### src/rtl/processor_nbit.sv
// Parametrised memory-ALU processor: INIT/FETCH/EXECUTE/STORE sequencing of
// immediate instructions against an internal register file. Optional PROC_SHIFT_EN enables SHL on opcode 111.
module processor_nbit #(
    parameter int DATA_W = 4,
    parameter int ADDR_W = 4
) (
    input  logic                        clk,
    input  logic                        reset_n,
    input  logic                        instr_valid,
    output logic                        instr_ready,
    input  logic [3+ADDR_W+DATA_W-1:0]  instruction,
    output logic [DATA_W-1:0]           result,
    output logic [DATA_W-1:0]           mem_out,
    output logic [1:0]                  current_state,
    output logic                        done,
    output logic                        carry,
    output logic                        zero
);

    localparam int DEPTH = 1 << ADDR_W;

    typedef enum logic [1:0] {
        S_INIT  = 2'b00,
        S_FETCH = 2'b01,
        S_EXEC  = 2'b10,
        S_STORE = 2'b11
    } state_t;

    typedef struct packed {
        logic [2:0]        op;
        logic [ADDR_W-1:0] addr;
        logic [DATA_W-1:0] imm;
    } instr_t;

    state_t                        state, state_nxt;
    instr_t                        ir;
    logic [DEPTH-1:0][DATA_W-1:0]  mem;
    logic [DATA_W-1:0]             rd;
    logic [DATA_W-1:0]             alu_res;
    logic                          alu_c;
    logic                          alu_upd;
    logic                          op_wr;
    logic                          accept;

    assign accept = (state == S_FETCH) && instr_valid;

    // State register
    always_ff @(posedge clk or negedge reset_n) begin
        if (!reset_n) state <= S_INIT;
        else          state <= state_nxt;
    end

    // Next-state logic
    always_comb begin
        state_nxt = state;
        case (state)
            S_INIT:  state_nxt = S_FETCH;
            S_FETCH: if (instr_valid) state_nxt = S_EXEC;
            S_EXEC:  state_nxt = S_STORE;
            S_STORE: state_nxt = S_FETCH;
            default: state_nxt = S_INIT;
        endcase
    end

    // Outputs decoded from registered state only
    always_comb begin
        instr_ready   = (state == S_FETCH);
        done          = (state == S_STORE);
        current_state = state;
    end

    always_ff @(posedge clk or negedge reset_n) begin
        if (!reset_n)    ir <= '0;
        else if (accept) ir <= instruction;
    end

    assign rd = mem[ir.addr];

    always_comb begin
        alu_res = '0;
        alu_c   = 1'b0;
        alu_upd = 1'b1;
        case (ir.op)
            3'b000: alu_res = ir.imm;
            3'b001: {alu_c, alu_res} = {1'b0, rd} + {1'b0, ir.imm};
            3'b010: begin
                alu_res = rd - ir.imm;
                alu_c   = (ir.imm > rd);
            end
            3'b011: alu_res = rd & ir.imm;
            3'b100: alu_res = rd | ir.imm;
            3'b101: alu_res = rd ^ ir.imm;
            3'b110: alu_res = ~rd;
            default: begin
`ifdef PROC_SHIFT_EN
                // Bit DATA_W of the widened shift is exactly the last bit shifted out
                logic [DATA_W:0] sh;
                sh      = {1'b0, rd} << ir.imm;
                alu_res = sh[DATA_W-1:0];
                alu_c   = sh[DATA_W];
`else
                alu_upd = 1'b0;
`endif
            end
        endcase
    end

`ifdef PROC_SHIFT_EN
    assign op_wr = 1'b1;
`else
    assign op_wr = (ir.op != 3'b111);
`endif

    always_ff @(posedge clk or negedge reset_n) begin
        if (!reset_n) begin
            result  <= '0;
            mem_out <= '0;
            carry   <= 1'b0;
            zero    <= 1'b0;
        end else if (state == S_EXEC && alu_upd) begin
            result  <= alu_res;
            mem_out <= rd;
            carry   <= alu_c;
            zero    <= (alu_res == '0);
        end
    end

    // Write lands on the edge that ends STORE, so the next EXECUTE sees it
    always_ff @(posedge clk or negedge reset_n) begin
        if (!reset_n)                        mem          <= '0;
        else if (state == S_STORE && op_wr)  mem[ir.addr] <= result;
    end

endmodule

### config.mk
export PLATFORM = ihp-sg13g2
export DESIGN_NAME = processor_nbit
export DESIGN_NICKNAME = d
export VERILOG_FILES = /design/src/rtl/processor_nbit.sv
export SDC_FILE = /design/constraint.sdc
export NUM_CORES = 1
export LEC_CHECK = 0
export BUFFER_PORTS_ARGS = -buffer_cell sg13g2_buf_2
export CAP_MARGIN = 20
export CORE_ASPECT_RATIO = 0.8
export CORE_MARGIN = 25
export CORE_UTILIZATION = 55
export CTS_BUF_LIST = sg13g2_buf_2 sg13g2_buf_4 sg13g2_buf_8
export DETAILED_ROUTE_END_ITERATION = 8
export PLACE_DENSITY = 0.84
export SETUP_SLACK_MARGIN = 0.3
export SLEW_MARGIN = 20
export SYNTH_ARGS = -nofsm -noshare
export SYNTH_HDL_FRONTEND = slang
export SYNTH_SLANG_ARGS = --single-unit
### constraint.sdc
create_clock -name clk -period 3.8 [get_ports clk]
set_input_delay 0.57 -clock clk [delete_from_list [all_inputs] [get_ports clk]]
set_output_delay 0.57 -clock clk [all_outputs]
set_load 0.02 [all_outputs]
==> results of run 1 <==
[layout make-up]
cell class | instances | area share [%]
sequential | 87 | 48.97
clock inverter | 9 | 0.5629
multi-input combinational | 241 | 39.42
inverter | 9 | 0.5629
timing repair buffer | 65 | 5.983
clock buffer | 17 | 4.503
[placed cells by master, fill, tap and decap left out, drive strengths merged, types with 7 or more instances in the layout]
cell,netlist,routed
a21oi,11,11
buf,34,82
dfrbpq,87,87
inv,9,18
mux2,76,76
mux4,19,19
nand2,28,28
nand2b,7,7
nand3,11,11
nor2,24,24
o21ai,25,25
[flip-flops by register name, summed over array words and instances, names as in the netlist]
| register | count |
|---|---|
| carry | 1 |
| current_state | 2 |
| ir | 11 |
| mem | 64 |
| mem_out | 4 |
| result | 4 |
| zero | 1 |
[layer usage]
metal	vias to the layer above	GRT usage, %
Metal3	67	12.47
Metal4	0	0.2202
Metal1	1513	-
Metal2	1429	15.85
Metal5	-	0
[logic make-up after synthesis]
logic type / Yosys count / share of synthesized area (%)
AO/OA/AOI/OAI: 45 / 5.509
flip-flops: 87 / 52.82
XOR/XNOR: 4 / 0.7196
AND/OR/NAND/NOR: 97 / 10.23
multiplexers: 95 / 26.06
buffers and inverters: 43 / 4.655
[metrics by stage]
step	area (um^2)	total power [W]	std cells	util, %	setup WS (ns)
after detailed placement	8263	0.003044	402	57.88	1.255
after floorplan	8069	0.002778	371	-	2.030
after global placement	8263	0.003011	402	57.88	1.377
after global routing	8704	0.003799	428	60.97	1.044
after CTS	8704	0.003612	428	60.97	1.237
final	8704	0.003610	428	60.97	1.202
[final timing paths]
kind                           end     from  depth (start not counted)  slack (ns)
setup / recovery              zero    ir[7]                         11        1.20
setup reg to reg              zero    ir[7]                         11        1.20
min in group asynchronous  mem[51]  reset_n                          1        0.47
hold reg to reg             mem[5]   mem[5]                          2        0.29
hold / removal              mem[5]   mem[5]                          2        0.29
max in group asynchronous  mem[34]  reset_n                          4        2.61
[worst register-to-register path: stages, from the launching register on]
cell and delay, ns:
dfrbpq_1 0.26, buf_1 0.24, buf_1 0.29, mux4_1 0.30, mux4_1 0.30, nor2_2 0.18
nand2_2 0.10, a221oi_1 0.19, nor2_1 0.10, mux2_1 0.13, a221oi_1 0.24, a21o_1 0.16
[power breakdown]
part,switching [W],total [W],internal (W)
registers,0.000180,0.00190,0.00172
clock network,0.000237,0.000562,0.000325
logic,0.000561,0.00115,0.000585
==> flow_summary.toml, run 1 <==
[run_status]
outcome = "complete, but fails checks"
violations = "max-fanout violations"

[placement]
io_buffers = 27
gp_congestion = 0.4785
hpwlAfterDp_mm = 10.85

[floorplan]
io_pins = 28
die_w_um = 185.4
die_area_um2 = 29360
start_util_pct = 56.52
coreArea_um2 = 14280
rows = 28
die_height_um = 158.3
taps = 0

[timing]
fin_crit_ns = 2.598
holdWs_ns = 0.2875
rsz0062_at_grt = "false"
drv_fanout = 1
period_share_pct = 68.36
worst_slew_pin_slew_ns = 0.3342
fmax_mhz = 385.0
drv_slew = 0
tns_ns = 0
finClkSkew_ns = 0.006338
relSlewSlack_pct = 86.67
hold_viol = 0
setup_viol = 0

[synthesis]
synthCells = 371
synthFlopType = "dfrbpq_1"
ys_ff_latch = 87
ys_types = 30
synthTopCellsByArea = "dfrbpq_1 (53%), mux2_1 (17%), mux4_1 (9.0%)"
synth_most_common_cell = "dfrbpq_1"
post_synth.cell_area_avg_um2 = 21.75
synth_top_area_share_pct = 52.82
seq_area_frac_synth_pct = 52.82
synth_top_cell_by_area = "dfrbpq_1"
netlist_area_um2 = 8069
yosysWarnings = 1
synth_fp_nets = 385
ys_top_cells_by_count = "dfrbpq_1 (87), mux2_1 (76), nand2_1 (27)"

[cells_and_area]
fill_cells = 702
multi_input_area_um2 = 3431
layout-drive-gt1-share_pct = 10.75
syn2layout_area_growth_pct = 7.871
register_area_um2 = 4262
antenna_cells = 0
final_nets = 435

[route]
num_vias = 3009
ant_nets = 0
drtIter0Drc = 208
wirelength_mm = 14.31
top_layer_used = "Metal4"
wl_metal4_um = 370
drt-metal2-wl_mm = 6.742
firstDrtPassIters = 4
route.metal3.wl_mm = 7.195
wl_per_cell_um = 33.43
viasPerCell = 7.030
remaining_drc_errors = 0

[setup_path]
crit_chain = "buf_1 -> buf_1 -> mux4_1 -> mux4_1 -> nor2_2 -> nand2_2 -> a221oi_1 -> nor2_1 -> mux2_1 -> a221oi_1 -> a21o_1"
path_buf_inv = 2
crit_arrival_ns = 2.81
slowest_delay_ns = 0.30
path_class = "reg2reg"
worstSetupEndpointType = "flip-flop"
critical_path.top_delay_family = "multiplexers"
required_ns = 4.02
critPathSlowestCell = "mux4_1"
cp_max_fo = 8
startpoint_type = "flip-flop"

[clock_tree]
cts_buffer_depth = 2
tritoncts.num_buffers = 17
clock-sinks = 87
cts-root-buf = "buf_4"
cts.repair.resized = 0
cts_tree = "built"
cts.clk_slew.worst_paths_ns = 0.04
holdBufCountCts = 0
cts_setup_buffers = 0
h-tree-depth = 4
clk-insertion-delay-late_ns = 0.34

[global_routing]
grt_pass1_vias = 3320
grt_overflow = 0
grt_start_max_net_pins = 17
antenna_found_initial = 0
grt_util_all_layers_pct = 7.041
grt_pass1_wl_mm = 22.85

[pwr]
ir_drop_mv = 3.909
p_leak_nw = 401.6
powerDensity_nw_per_um2 = 414.8

[min_path]
min_path_type = "reg2reg"

[run]
drv_cap = 0
Note: power is estimated with default switching activity, not from simulation.
==> inputs of run 2 (changes only) <==
--- a/config.mk
+++ b/config.mk
@@ -12,7 +12,7 @@
 export CORE_UTILIZATION = 55
 export CTS_BUF_LIST = sg13g2_buf_2 sg13g2_buf_4 sg13g2_buf_8
 export DETAILED_ROUTE_END_ITERATION = 8
-export PLACE_DENSITY = 0.84
+export PLACE_DENSITY = 0.87
 export SETUP_SLACK_MARGIN = 0.3
 export SLEW_MARGIN = 20
 export SYNTH_ARGS = -nofsm -noshare
==> constraint.sdc (replaced) <==
create_clock -name clk -period 2.35 [get_ports clk]
set_input_delay 0.3525 -clock clk [delete_from_list [all_inputs] [get_ports clk]]
set_output_delay 0.3525 -clock clk [all_outputs]
set_load 0.02 [all_outputs]
==> run 2 against run 1 <==
Against the previous run:
- the flow still finishes with violations (max-fanout violations)
- cell count increased by 3.5%
- worst hold slack got worse by 0.078 ns
- combinational power increased by 77%
- core utilization increased by 1.4 points
- critical path type unchanged
==> flow_summary.toml, run 2 (synthesized netlist as in run 1, its figures left out) <==
[run_status]
outcome = "complete, but fails checks"
violations = "max-fanout violations"

[pwr]
ir_drop_mv = 5.523
p_leak_nw = 400.6
powerDensity_nw_per_um2 = 678.5

[floorplan]
io_pins = 28
taps = 0
coreArea_um2 = 14280
start_util_pct = 56.52
die_w_um = 185.4
die_area_um2 = 29360
rows = 28
die_height_um = 158.3

[cells_and_area]
regMostFlops = "mem"
fill_cells = 646
antenna_cells = 0
largest_reg_flops = 64
most-common-layout-cells = "dfrbpq_1 (83), mux2_1 (76), buf_1 (44)"
top_regs = "mem (64), ir (11)"
syn2layout_area_growth_pct = 10.30
post-route-util_pct = 62.34
final_common_cell = "dfrbpq_1"
final_nets = 450
multi_input_area_um2 = 3458
register_area_um2 = 4269
layout-drive-gt1-share_pct = 14.45

[global_routing]
antenna_found_initial = 0
grt_overflow = 0
grt_pass1_vias = 3351
grt_util_all_layers_pct = 7.068
grt_start_max_net_pins = 17
grt_pass1_wl_mm = 23.03

[timing]
drv_fanout = 1
period_share_pct = 87.34
fin_crit_ns = 2.052
worst_slew_pin_slew_ns = 0.3452
hold_viol = 0
finClkSkew_ns = 0.006304
relSlewSlack_pct = 86.23
rsz0062_at_grt = "false"
drv_slew = 0
setup_viol = 0
fmax_mhz = 487.2
tns_ns = 0

[setup_path]
critPathSlowestCell = "mux4_1"
cp_max_fo = 8
worstSetupEndpointType = "flip-flop"
timing.rr.end = "result[3]"
crit_chain = "buf_8 -> mux4_1 -> mux4_1 -> nor2_2 -> nand2_2 -> a221oi_1 -> nor2_2 -> mux2_1 -> a221oi_1 -> buf_1 -> o21ai_1"
path_class = "reg2reg"
required_ns = 2.56
critical_path.top_delay_family = "multiplexers"
r2r-start = "ir[7]"
slowest_delay_ns = 0.27
startpoint_type = "flip-flop"
r2r_setup_slack_ns = 0.30
path_buf_inv = 2
rr_worst_depth = 11
crit_cells = 11
crit_arrival_ns = 2.26

[clock_tree]
clk-insertion-delay-late_ns = 0.34
cts-root-buf = "buf_4"
cts.clk_slew.worst_paths_ns = 0.04
cts_tree = "built"
tritoncts.num_buffers = 17
cts_buffer_depth = 2
holdBufCountCts = 0
h-tree-depth = 4
clock-sinks = 87

[min_path]
hp-start = "instruction[8]"
min_path_type = "in2reg"
holdPathEnd = "ir[8]"
whs_path_depth = 2

[placement]
hpwlAfterDp_mm = 11.25
io_buffers = 27
gp_congestion = 0.4788

[route]
wl_per_cell_um = 34.21
wirelength_mm = 15.16
remaining_drc_errors = 0
ant_nets = 0
viasPerCell = 7.221
drtIter0Drc = 313
num_vias = 3199
firstDrtPassIters = 4

[run]
drv_cap = 0
==> run 2: cell types whose count changed in the layout (fill, tap and decap cells not counted) <==
cell and delta:
buf_1 +6, buf_2 +4, buf_4 +4, dfrbpq_1 -4, dfrbpq_2 +4, a21oi_1 -2
a21oi_2 +2, a21o_1 -1, a21o_2 +1, buf_8 +1, nor2_1 -1, nor2_2 +1
nor4_1 -1, nor4_2 +1
==> run 2: stage by stage <==
step           worst slack, ns  instances  hold slack, ns  power [W]  instance area (um^2)
2_1_floorplan           0.5804        371          0.2622   0.004492                  8069
3_3_place_gp            0.2533        404          0.2718   0.004870                  8283
3_5_place_dp            0.1374        404          0.2868   0.004936                  8283
4_1_cts                 0.3176        435          0.1900   0.005900                  8791
5_1_grt                 0.1966        443          0.1769   0.006319                  8900
6_report                0.2975        443          0.2097   0.006039                  8900
==> run 2: timing repair <==
item	CTS	global route
pin swaps	2	5
setup buffers	5	8
setup endpoints to repair	2	2
resized for setup	7	14
==> run 2: layer usage <==
metal   share of wire, %  global-route usage (%)  wire length, um
Metal5              0.51                  0.1090               77
Metal4               5.3                  0.1101              806
Metal3                48                   12.26             7311
Metal2                46                   16.23             6962
==> run 2: worst max-delay path by stage <==
stage	slack (ns)	end	from
finish	0.30	result[3]	ir[7]
global route	0.20	result[3]	ir[7]
CTS	0.32	zero	ir[4]
detailed placement	0.14	zero	ir[7]
global placement	0.25	zero	ir[5]
floorplan	0.58	zero	ir[7]
==> run 2: power by group <==
group / internal [W] / switching, W / total (W)
combinational: 0.00104 / 0.000986 / 0.00203
clock: 0.000525 / 0.000381 / 0.000906
sequential: 0.00279 / 0.000310 / 0.00310
==> run 2: cell type report <==
type	instances	share of cell area [%]
Timing Repair Buffer	80	7.666
Clock inverter	9	0.5505
Sequential cell	87	47.97
Inverter	9	0.5505
Multi-Input combinational cell	241	38.86
Clock buffer	17	4.404
